File: src/rtl/mouse_tracker.sv
// Cursor engine: accumulates PS/2 deltas into a clamped screen position, maps it
// onto a block grid with an iterative divider, and derives click / cheat pulses.
//
// state   | meaning
// --------+-----------------------------------------------------------
// IDLE    | block outputs stable, waiting for a position update
// LOAD    | capture grid-relative offsets and out-of-range flag
// DIV     | repeated subtraction, one block per axis per cycle
// DONE    | publish block indices and mouse_valid
module mouse_tracker #(
    parameter int SCREEN_W     = 640,
    parameter int SCREEN_H     = 480,
    parameter int GRID_X0      = 32,
    parameter int GRID_Y0      = 80,
    parameter int BLOCK_W      = 32,
    parameter int BLOCK_H      = 48,
    parameter int GRID_COLS    = 18,
    parameter int GRID_ROWS    = 8,
    parameter int SENS_SHIFT   = 0,
    parameter int CHEAT_CLICKS = 5,
    parameter int CHEAT_GAP    = 25_000_000
) (
    input  logic       clk,
    input  logic       rst,
    input  logic       interboard_rst,
    input  logic       pkt_valid,
    input  logic [8:0] pkt_dx,
    input  logic [8:0] pkt_dy,
    input  logic       pkt_x_ovf,
    input  logic       pkt_y_ovf,
    input  logic [2:0] pkt_btn,
    output logic [9:0] mouse_x,
    output logic [8:0] mouse_y,
    output logic       mouse_valid,
    output logic [4:0] mouse_block_x,
    output logic [2:0] mouse_block_y,
    output logic       map_busy,
    output logic       l_click,
    output logic       r_click,
    output logic       l_held,
    output logic       cheat_activate
);

    localparam logic signed [11:0] X_MAX   = 12'(SCREEN_W - 1);
    localparam logic signed [11:0] Y_MAX   = 12'(SCREEN_H - 1);
    localparam logic [9:0]         X_MAX10 = 10'(SCREEN_W - 1);
    localparam logic [8:0]         Y_MAX9  = 9'(SCREEN_H - 1);
    localparam logic [9:0]         X_RST   = 10'(SCREEN_W / 2);
    localparam logic [8:0]         Y_RST   = 9'(SCREEN_H / 2);
    localparam logic [11:0]        X_LO    = 12'(GRID_X0);
    localparam logic [11:0]        X_HI    = 12'(GRID_X0 + GRID_COLS * BLOCK_W);
    localparam logic [11:0]        Y_LO    = 12'(GRID_Y0);
    localparam logic [11:0]        Y_HI    = 12'(GRID_Y0 + GRID_ROWS * BLOCK_H);
    localparam logic [11:0]        BW      = 12'(BLOCK_W);
    localparam logic [11:0]        BH      = 12'(BLOCK_H);
    localparam int                 GAP_W   = $clog2(CHEAT_GAP + 1);
    localparam int                 CNT_W   = $clog2(CHEAT_CLICKS + 1);
    localparam logic [GAP_W-1:0]   GAP_LOAD = GAP_W'(CHEAT_GAP);
    localparam logic [CNT_W-1:0]   CNT_FIRE = CNT_W'(CHEAT_CLICKS);

    typedef enum logic [1:0] {
        ST_IDLE,
        ST_LOAD,
        ST_DIV,
        ST_DONE
    } map_state_t;

    logic [9:0]        r_x;
    logic [8:0]        r_y;
    logic signed [11:0] w_dx_ext, w_dy_ext, w_sx, w_sy, w_sum_x, w_sum_y;
    logic [9:0]        w_x_new;
    logic [8:0]        w_y_new;

    logic              r_left, r_right, r_l_click, r_r_click, r_cheat;
    logic [CNT_W-1:0]  r_cnt;
    logic [GAP_W-1:0]  r_gap;
    logic              w_l_rise, w_r_rise, w_timeout, w_cheat_hit;
    logic [CNT_W-1:0]  w_cnt_next;
    logic              w_unused_mid;

    map_state_t        r_state, w_next_state;
    logic              r_upd, w_busy;
    logic [11:0]       r_rx, r_ry, w_rx, w_ry;
    logic [4:0]        r_col, r_bx;
    logic [2:0]        r_row, r_by;
    logic              r_oor, r_valid;
    logic              w_pos_oor, w_x_more, w_y_more, w_publish;

    // Position datapath: 12-bit signed sums cannot wrap for any 9-bit delta.
    assign w_dx_ext = {{3{pkt_dx[8]}}, pkt_dx};
    assign w_dy_ext = {{3{pkt_dy[8]}}, pkt_dy};
    assign w_sx     = w_dx_ext >>> SENS_SHIFT;
    assign w_sy     = w_dy_ext >>> SENS_SHIFT;
    assign w_sum_x  = $signed({2'b00, r_x}) + w_sx;
    assign w_sum_y  = $signed({3'b000, r_y}) - w_sy;

    always_comb begin
        w_x_new = w_sum_x[9:0];
        w_y_new = w_sum_y[8:0];
        if (w_sum_x < 12'sd0) begin
            w_x_new = '0;
        end else if (w_sum_x > X_MAX) begin
            w_x_new = X_MAX10;
        end
        if (w_sum_y < 12'sd0) begin
            w_y_new = '0;
        end else if (w_sum_y > Y_MAX) begin
            w_y_new = Y_MAX9;
        end
    end

    always_ff @(posedge clk or negedge rst) begin
        if (!rst) begin
            r_x <= X_RST;
            r_y <= Y_RST;
        end else if (interboard_rst) begin
            r_x <= X_RST;
            r_y <= Y_RST;
        end else if (pkt_valid) begin
            if (!pkt_x_ovf) r_x <= w_x_new;
            if (!pkt_y_ovf) r_y <= w_y_new;
        end
    end

    // Cheat counter runs on the raw rise so cheat_activate lines up with r_click.
    assign w_unused_mid = pkt_btn[2];
    assign w_l_rise     = pkt_valid & pkt_btn[0] & ~r_left;
    assign w_r_rise     = pkt_valid & pkt_btn[1] & ~r_right;
    assign w_timeout    = (r_gap == GAP_W'(1));
    assign w_cnt_next   = w_timeout ? CNT_W'(1) : r_cnt + CNT_W'(1);
    assign w_cheat_hit  = w_r_rise & ~w_l_rise & (w_cnt_next == CNT_FIRE);

    always_ff @(posedge clk or negedge rst) begin
        if (!rst) begin
            r_left    <= 1'b0;
            r_right   <= 1'b0;
            r_l_click <= 1'b0;
            r_r_click <= 1'b0;
            r_cheat   <= 1'b0;
            r_cnt     <= '0;
            r_gap     <= '0;
        end else if (interboard_rst) begin
            r_left    <= 1'b0;
            r_right   <= 1'b0;
            r_l_click <= 1'b0;
            r_r_click <= 1'b0;
            r_cheat   <= 1'b0;
            r_cnt     <= '0;
            r_gap     <= '0;
        end else begin
            r_l_click <= w_l_rise;
            r_r_click <= w_r_rise;
            r_cheat   <= w_cheat_hit;
            if (pkt_valid) begin
                r_left  <= pkt_btn[0];
                r_right <= pkt_btn[1];
            end
            if (w_l_rise) begin
                r_cnt <= '0;
                if (r_gap != '0) r_gap <= r_gap - GAP_W'(1);
            end else if (w_r_rise) begin
                r_gap <= GAP_LOAD;
                r_cnt <= w_cheat_hit ? '0 : w_cnt_next;
            end else if (w_timeout) begin
                r_gap <= '0;
                r_cnt <= '0;
            end else if (r_gap != '0) begin
                r_gap <= r_gap - GAP_W'(1);
            end
        end
    end

    // Mapping FSM
    assign w_pos_oor = ({2'b00, r_x} < X_LO) | ({2'b00, r_x} >= X_HI) |
                       ({3'b000, r_y} < Y_LO) | ({3'b000, r_y} >= Y_HI);
    assign w_rx      = {2'b00, r_x} - X_LO;
    assign w_ry      = {3'b000, r_y} - Y_LO;
    assign w_x_more  = (r_rx >= BW);
    assign w_y_more  = (r_ry >= BH);
    // A result is dropped if the position moved after it was captured.
    assign w_publish = (r_state == ST_DONE) & ~r_upd & ~pkt_valid;

    always_comb begin
        w_next_state = r_state;
        w_busy       = 1'b0;
        case (r_state)
            ST_IDLE: begin
                w_next_state = ST_IDLE;
            end
            ST_LOAD: begin
                w_busy       = 1'b1;
                w_next_state = w_pos_oor ? ST_DONE : ST_DIV;
            end
            ST_DIV: begin
                w_busy = 1'b1;
                if (!w_x_more && !w_y_more) w_next_state = ST_DONE;
            end
            ST_DONE: begin
                w_next_state = ST_IDLE;
            end
            default: begin
                w_next_state = ST_IDLE;
            end
        endcase
        if (r_upd) w_next_state = ST_LOAD;
    end

    always_ff @(posedge clk or negedge rst) begin
        if (!rst) begin
            r_state <= ST_IDLE;
            r_upd   <= 1'b1;
        end else if (interboard_rst) begin
            r_state <= ST_IDLE;
            r_upd   <= 1'b1;
        end else begin
            r_state <= w_next_state;
            r_upd   <= pkt_valid;
        end
    end

    always_ff @(posedge clk or negedge rst) begin
        if (!rst) begin
            r_rx    <= '0;
            r_ry    <= '0;
            r_col   <= '0;
            r_row   <= '0;
            r_oor   <= 1'b0;
            r_valid <= 1'b0;
            r_bx    <= '0;
            r_by    <= '0;
        end else if (interboard_rst) begin
            r_rx    <= '0;
            r_ry    <= '0;
            r_col   <= '0;
            r_row   <= '0;
            r_oor   <= 1'b0;
            r_valid <= 1'b0;
            r_bx    <= '0;
            r_by    <= '0;
        end else begin
            if (r_state == ST_LOAD) begin
                r_rx  <= w_rx;
                r_ry  <= w_ry;
                r_col <= '0;
                r_row <= '0;
                r_oor <= w_pos_oor;
            end else if (r_state == ST_DIV) begin
                if (w_x_more) begin
                    r_rx  <= r_rx - BW;
                    r_col <= r_col + 5'd1;
                end
                if (w_y_more) begin
                    r_ry  <= r_ry - BH;
                    r_row <= r_row + 3'd1;
                end
            end
            if (pkt_valid) begin
                r_valid <= 1'b0;
            end else if (w_publish) begin
                r_valid <= ~r_oor;
                if (!r_oor) begin
                    r_bx <= r_col;
                    r_by <= r_row;
                end
            end
        end
    end

    assign mouse_x        = r_x;
    assign mouse_y        = r_y;
    assign mouse_valid    = r_valid;
    assign mouse_block_x  = r_bx;
    assign mouse_block_y  = r_by;
    assign map_busy       = w_busy;
    assign l_click        = r_l_click;
    assign r_click        = r_r_click;
    assign l_held         = r_left;
    assign cheat_activate = r_cheat;

endmodule

File: config.mk
export PLATFORM = ihp-sg13g2
export DESIGN_NAME = mouse_tracker
export DESIGN_NICKNAME = d
export VERILOG_FILES = /design/src/rtl/mouse_tracker.sv
export SDC_FILE = /design/constraint.sdc
export NUM_CORES = 1
export LEC_CHECK = 0
export BUFFER_PORTS_ARGS = -buffer_cell sg13g2_buf_2
export CAP_MARGIN = 20
export CORE_MARGIN = 22
export CORE_UTILIZATION = 43
export DETAILED_ROUTE_END_ITERATION = 16
export GPL_TIMING_DRIVEN = 1
export HOLD_SLACK_MARGIN = 0.1
export PLACE_DENSITY = 0.7
export RECOVER_POWER = 25
export SLEW_MARGIN = 40
export SYNTH_ARGS = -nofsm -noshare
export SYNTH_HDL_FRONTEND = slang
export SYNTH_SLANG_ARGS = --single-unit
export TNS_END_PERCENT = 100
File: constraint.sdc
create_clock -name clk -period 1.8 [get_ports clk]
set_input_delay 0.18 -clock clk [delete_from_list [all_inputs] [get_ports clk]]
set_output_delay 0.18 -clock clk [all_outputs]
set_load 0.02 [all_outputs]
# Word level (Yosys, flattened, before mapping)
# Index checks and enable logic that the tools add are counted.
# totals
wordCells	150
input_bits	27
out_inout_bits	33
regBits	97
# classes
n_mux	64
bitwise	17
add_sub_neg	10
n_lt_le_gt_ge	10
reduce_logical	20
eq_ne	10
# ops
operator	n
$mux 25	5
$mux 12	8
$mux 10	5
$mux 9	5
$mux 3	14
$mux 5	8
$eq 25x1->1 const B	1
$reduce_bool 25->1	1
$sub 25x1->25 const B	1
$ge 12x6->1 const B	2
$sub 12x6->12 const B	2
$mux 1	15
$add 11x9->12	1
$gt 12x11->1 const B	1
$lt 12x1->1 const B	1
$reduce_bool 3->1	4
$gt 11x10->1 const B	1
$lt 11x1->1 const B	1
$sub 10x6->11 const B	1
$sub 10x9->11	1
$ge 10x10->1 const B	1
$lt 10x6->1 const B	1
$sub 9x7->10 const B	1
$ge 9x9->1 const B	1
other kinds (21)	49

# Logic depth before layout (Yosys ltp)
# Gate-level depths: netlist of the first run.
# logic_depth
ltp_word	9
depth_mapped	12
mapped_depth_nobuf	9

# Worst setup path before layout of the first run
# OpenSTA, ideal clock, no wires.
# synth_timing
path_type	register to register
from	register r_y[1] (netlist: mouse_y[1])
to	register r_y[4] (netlist: mouse_y[4])
setup_time_ns	0.128
n_path_buf	1
synth_period_minus_slack_ns	1.579
slack_ns	0.221
stages_incl_launch_ff	11
required_ns	1.672
arrival_time_ns	1.450
path_cell_list	dfrbpq_1 > nand2b_2 > a221oi_1 > a21o_2 > buf_8 > a22oi_1 > o21ai_1 > a22oi_1 > nor4_2 > a21oi_1 > o21ai_1
# synth_between
elab_chain_len	7
word_cells_on_any_way	8
classes_between	1 x add/sub; 2 x order compare; 5 x mux
# synth_lines
item	line	text
start, declared	69	logic [8:0] r_y;
start signal, assigned	121	if (!pkt_y_ovf) r_y <= w_y_new;
$sub 10x9->11 *	95	assign w_sum_y = $signed({3'b000, r_y}) - w_sy;
$gt 11x10->1	107	end else if (w_sum_y > Y_MAX) begin
$mux 9	107	
$mux 9 *	105	if (w_sum_y < 12'sd0) begin
$mux 9 *	121	
$mux 9 *	119	end else if (pkt_valid) begin
$mux 9 *	116	end else if (interboard_rst) begin
# Mark *: on every way between the ends. The rest lies on a longest branch, timed or not. The select of a mux whose other input is x is not followed.
# A chain may end at the register's enable or synchronous reset.

# Final worst setup path of the first run
# layout_timing
from	register r_y[0] (netlist: mouse_y[0])
to	register r_y[6] (netlist: mouse_y[6])
# The elaborated chain is that of the path after synthesis.

==> results.yml, run 1 <==
run_status:
  status: "complete, but fails checks"
  violations: "fanout limit"
clock_network:
  clockBufferDepth: 2
  cts_inserted_buffers: 17
  htreeDepth: 4
  clk_latency_ns: 0.30
  clk_pin_slew_ns: 0.03
  root_buffer: "buf_8"
  cts_tree: "built"
  clkSinkCount: 88
timing:
  fin_ws_ns: 0.07978
  finalHoldViolCount: 0
  fin_skew_ns: 0.01090
  drv_fanout: 1
  finalCriticalPeriod_ns: 1.720
  slew_headroom_pct: 85.02
  setup_tns_ns: 0
  worst_pin_slew_ns: 0.3756
  setup_viol: 0
  slew_viol_final: 0
  clock.fmax_mhz: 581.3
  timing.final.crit_share_pct: 95.57
die:
  start_util_pct: 43.46
  die_x_um: 192.9
  io-pin-count: 60
  die-area_mm2: 0.03721
  tap_cells: 0
  die_h_um: 192.9
  rows: 39
  core_mm2: 0.02194
detailed_routing:
  dr.pass1.iters: 5
  drc: 0
  wl_metal2_um: 9324
  drtAntennaViolNets: 0
  wire_per_inst_um: 23.15
  top_layer_used: "Metal5"
  drt-total-wl_um: 17360
  route.metal3.wl_um: 7572
  vias: 4620
  metal4_length_um: 458
  viasPerCell: 6.160
  first_iter_violations: 214
worst_setup_path:
  rrSetupSlack_ns: 0.08
  crit_chain: "nand2b_2, a221oi_1, a21o_2, a22oi_1, o21ai_1, a22oi_1, nor4_2, a21oi_1, o21ai_1"
  end_kind: "register"
  startpoint: "mouse_y[0]$_DFFE_PN0P_"
  timing.rr.start: "mouse_y[0]$_DFFE_PN0P_"
  worst-path-max-fanout: 6
  timing.rr.end: "mouse_y[6]$_DFFE_PN1P_"
  r2r_cells: 9
  required_ns: 1.96
  critPathLaunchType: "register"
  worst_path_max_delay_cell: "nor4_2"
  cp.arrival_ns: 1.88
  crit_path_max_incr_delay_ns: 0.26
  endpoint: "mouse_y[6]$_DFFE_PN1P_"
  crit_type: "reg -> reg"
global_route:
  track_usage_pct: 6.419
  grt_pass1_vias: 4588
  grt_pass1_wl_um: 28280
  antenna_found_initial: 0
  gr-total-overflow: 0
  grt_max_degree: 17
synthesis:
  synth_area_leader_cell: "dfrbpq_1"
  synth_cell_types: 36
  synthCells: 635
  yosys-top-cells-area: "dfrbpq_1 (45%), o21ai_1 (6.7%), nor2_1 (5.5%)"
  synth_area_mm2: 0.009533
  synth_seq_cells: 88
  syn-num-nets: 662
  ys_seq_area_share_pct: 45.23
  ys_warn_count: 1
  synth_area_per_cell_um2: 15.01
  synth.top_cell.area_share_pct: 45.23
finish:
  fin_cells: 750
  drive_above_1_share_pct: 9.467
  n_antenna_cell: 0
  nNetsFinal: 771
  design_area_mm2: 0.01100
  area_growth_pct: 15.34
  fin_util_pct: 50.12
power_and_ir_drop:
  cellLeakagePower_nw: 741.0
  powerDensity_mw_per_mm2: 569.8
  peakVddDrop_v: 0.004680
run:
  cap_violations: 0
place:
  dpl_worst_slack_ns: -0.08403
  placed_cell_area_mm2: 0.01009
  gp_routability_congestion: 0.5013
  hpwl_um: 13500
  place_inst: 711
  port_buffers: 58
hold_path:
  min_path_type: "in -> reg"
cell families (layout without fill, tap and decap cells):
| family | after synthesis | count (layout) | share of synthesized area (%) |
|---|---|---|---|
| xor+xnor | 51 | 51 | 7.766 |
| mux | 1 | 1 | 0.1903 |
| buf+inv | 80 | 195 | 6.605 |
| flops | 88 | 88 | 45.23 |
| compound gates | 164 | 164 | 16.93 |
| simple gates | 251 | 251 | 23.28 |
state kept, by name, indices dropped and copies added, names as in the netlist, 3 cells and up:
signal	cells
r_rx	7
r_gap	25
r_col	5
mouse_y	9
r_row	3
mouse_block_y	3
r_cnt	3
mouse_x	10
mouse_block_x	5
r_ry	8
cells in the final DEF, fill, tap and decap left out, types with 4 or more instances in the layout:
master	instances
nand4_1	9
nand3_1	16
xor2_1	18
nand3b_1	6
or2_1	7
a21o_1	16
nand2_1	40
nor3_1	19
dfrbpq_1	87
nand2b_1	34
a221oi_1	5
buf_2	38
buf_16	16
nand2b_2	4
nor2_1	72
xnor2_1	33
inv_1	53
nor2b_1	14
a21oi_1	54
a22oi_1	17
o21ai_1	70
nor4_1	11
and2_1	5
buf_1	81
worst min-delay path by stage:
stage,from,end,slack [ns],cells after the start
floorplan,interboard_rst,r_upd$_DFF_PN1_,0.25,1
CTS,interboard_rst,r_gap[16]$_DFF_PN0_,0.12,3
global route,pkt_x_ovf,mouse_x[6]$_DFFE_PN1P_,0.13,4
finish,pkt_x_ovf,mouse_x[6]$_DFFE_PN1P_,0.14,4
detailed placement,r_upd$_DFF_PN1_,r_state[1]$_DFFE_PN0P_,0.29,2
global placement,r_col[2]$_DFFE_PN0P_,mouse_block_x[2]$_DFFE_PN0P_,0.29,2
metal layers:
layer   global-route usage [%]  up-vias
Metal4                 0.03672        2
Metal5                       0        -
Metal3                   10.07      110
Metal1                       -     2451
Metal2                   16.30     2057
area by class of cell:
class	instances	area [um2]
clock buffers	17	749.3
repair buffers	124	1029
clock inverters	8	43.55
inverters	46	252.2
fillers	1281	10940
multi-input cells	467	4609
flip-flops and latches	88	4313
synth_stat cells (all sizes together):
| cell | number |
|---|---|
| or3 | 3 |
| and2 | 5 |
| xnor2 | 33 |
| mux2 | 1 |
| nor2 | 73 |
| a221oi | 5 |
| or4 | 3 |
| or2 | 7 |
| nand3 | 16 |
| a22oi | 17 |
| nor4 | 13 |
| dfrbpq | 88 |
| and4 | 2 |
| xor2 | 18 |
| a21o | 17 |
| nor2b | 15 |
| nand4 | 9 |
| nand2b | 38 |
| o21ai | 70 |
| buf | 34 |
| and3 | 1 |
| nand2 | 40 |
| a21oi | 55 |
| inv | 46 |
| nand3b | 6 |
| nor3 | 20 |
stage by stage:
step / power [mW] / hold slack, ns
floorplan: 4.033 / 0.2503
global placement: 4.271 / 0.2870
detailed placement: 4.319 / 0.2897
CTS: 6.299 / 0.1185
global route: 6.523 / 0.1349
finish: 6.265 / 0.1353
power breakdown:
part	switching, mW	internal (mW)
clock network	0.606	1.34
logic	0.606	0.494
registers	0.173	3.04
timing repair:
item / 4_1_cts / 5_1_grt
pin swaps: 1 / 8
hold endpoints to repair: 6 / 0
setup endpoints to repair: 5 / 14
resized for setup: 0 / 6
hold buffers: 3 / 0
setup buffers: 1 / 10
cloned: 0 / 0
critical path, delay by kind of cell (launching register included):
kind,cells,cell delay [ns]
AO/OA/AOI/OAI,7,1.01
flip-flops,1,0.18
AND/OR/NAND/NOR,2,0.40
(Power assumes the default switching activity.)
==> inputs of run 2 (changes only) <==
- RECOVER_POWER: 25 -> 100
- REMOVE_ABC_BUFFERS: not set -> 1
==> run 2 against run 1 <==
  * The flow still finishes with violations (fanout limit)
  * Wire length rose by 2.1%
  * Largest cell class unchanged
  * Core utilization down 0.33 points
  * Sequential power about the same
  * Maximum frequency rose by 1.9%
  * Non-clock buffer count fell by 6
  * Final cell count shrank 0.80%
==> results.yml, run 2 (synthesized netlist as in run 1, its figures left out) <==
clock_network:
  cts_inserted_buffers: 17
  clockBufferDepth: 2
  clk_latency_ns: 0.29
  clk_pin_slew_ns: 0.03
  root_buffer: "buf_8"
  htreeDepth: 4
  clkSinkCount: 88
  cts_tree: "built"
power_and_ir_drop:
  peakVddDrop_v: 0.01704
  power.total_mw: 6.268
  powerDensity_mw_per_mm2: 573.8
  cellLeakagePower_nw: 742.3
place:
  place_inst: 704
  hpwl_um: 13520
  gp_routability_congestion: 0.5164
  dpl_worst_slack_ns: 0.02100
  port_buffers: 58
timing:
  finalCriticalPeriod_ns: 1.689
  setup_tns_ns: 0
  slew_headroom_pct: 83.20
  fin_ws_ns: 0.1110
  drv_fanout: 1
  timing.final.crit_share_pct: 93.83
  finalHoldViolCount: 0
  setup_viol: 0
  whs_ns: 0.1496
  fin_skew_ns: 0.005924
  worst_pin_slew_ns: 0.4212
  slew_viol_final: 0
  clock.fmax_mhz: 592.1
finish:
  drive_above_1_share_pct: 7.796
  n_antenna_cell: 0
  final_common_cell: "dfrbpq_1"
  largest_reg_flops: 25
  most-common-layout-cells: "dfrbpq_1 (87), buf_1 (86), nor2_1 (72), o21ai_1 (70)"
  area_growth_pct: 14.58
  fin_cells: 744
  largest_register: "r_gap"
  nNetsFinal: 765
worst_setup_path:
  critPathLaunchType: "register"
  crit_type: "reg -> reg"
  required_ns: 1.95
  end_kind: "register"
  worst-path-max-fanout: 6
  r2r_cells: 10
  path_delay_family: "compound AO/OA/AOI/OAI gates"
  path_buf_inv: 1
  worst_path_max_delay_cell: "dfrbpq_1"
  crit_chain: "nand2b_2, a221oi_1, a21o_2, a22oi_1, o21ai_1, a22oi_1, nor4_2, buf_2, a21oi_1, o21ai_1"
  crit_path_max_incr_delay_ns: 0.19
  cp.arrival_ns: 1.84
  cp.depth: 10
global_route:
  grt_pass1_vias: 4759
  track_usage_pct: 6.600
  antenna_found_initial: 0
  grt_pass1_wl_um: 28990
  gr-total-overflow: 0
  grt_max_degree: 17
detailed_routing:
  wl_metal2_um: 9485
  viasPerCell: 6.261
  drt-total-wl_um: 17730
  dr.pass1.iters: 4
  first_iter_violations: 196
  wire_per_inst_um: 23.83
  vias: 4658
  drc: 0
  metal4_length_um: 472
  route.metal3.wl_um: 7768
  drtAntennaViolNets: 0
run_status:
  violations: "fanout limit"
  status: "complete, but fails checks"
die:
  start_util_pct: 43.46
  die-area_mm2: 0.03721
  die_h_um: 192.9
  io-pin-count: 60
  core_mm2: 0.02194
  tap_cells: 0
  die_x_um: 192.9
  rows: 39
run:
  cap_violations: 0
hold_path:
  min_path_type: "in -> reg"
  min_delay_path_depth: 4
run 2: cell types whose count changed in the layout (fill, tap and decap cells not counted), sizes merged:
cell         previous run  this run
buf                   138       131
dlygate4sd3             3         4
run 2: per-stage QoR:
step / instance area (um2) / util, %
floorplan: 9155 / -
global placement: 10030 / 45.71
detailed placement: 10030 / 45.71
CTS: 10880 / 49.62
global route: 10920 / 49.79
finish: 10920 / 49.79
run 2: what timing repair did:
action                                  CTS  global route
resized for setup                         0             7
setup buffers                             0            11
endpoints found under the setup margin    0            13
hold endpoints to repair                  4             0
hold buffers                              4             0
run 2: final cells by class:
class | count | area [um2]
clock buffers | 17 | 749.3
fillers | 1299 | 11010
multi-input cells | 467 | 4609
flip-flops and latches | 88 | 4313
inverters | 46 | 250.4
clock inverters | 8 | 43.55
repair buffers | 118 | 958.0
run 2: path summary, 6_finish.rpt:
path / startpoint / end / slack (ns)
setup / recovery: mouse_y[0]$_DFFE_PN0P_ / mouse_y[4]$_DFFE_PN1P_ / 0.11
max in group asynchronous: rst / r_gap[6]$_DFF_PN0_ / 1.00
hold / removal: pkt_x_ovf / mouse_x[6]$_DFFE_PN1P_ / 0.15
min in group asynchronous: rst / r_gap[23]$_DFF_PN0_ / 0.34
setup reg to reg: mouse_y[0]$_DFFE_PN0P_ / mouse_y[4]$_DFFE_PN1P_ / 0.11
hold reg to reg: r_upd$_DFF_PN1_ / r_state[0]$_DFFE_PN0P_ / 0.30
run 2: metal layers:
layer / vias up / share of wire, % / GRT usage [%]
Metal5: - / 0 / 0
Metal4: 0 / 2.7 / 0.03672
Metal3: 113 / 44 / 10.41
Metal2: 2103 / 54 / 16.70
Metal1: 2442 / - / -
run 2: worst reg2reg max path, stage delays in order, from the launching register on:
cell	delay [ns]
dfrbpq_1	0.19
nand2b_2	0.14
a221oi_1	0.19
a21o_2	0.16
a22oi_1	0.14
o21ai_1	0.15
a22oi_1	0.11
nor4_2	0.15
buf_2	0.13
a21oi_1	0.07
o21ai_1	0.11
run 2: where the power goes:
part	internal [mW]	switching (mW)
logic	0.485	0.605
clock network	1.34	0.620
registers	3.04	0.172
total	4.87	1.40
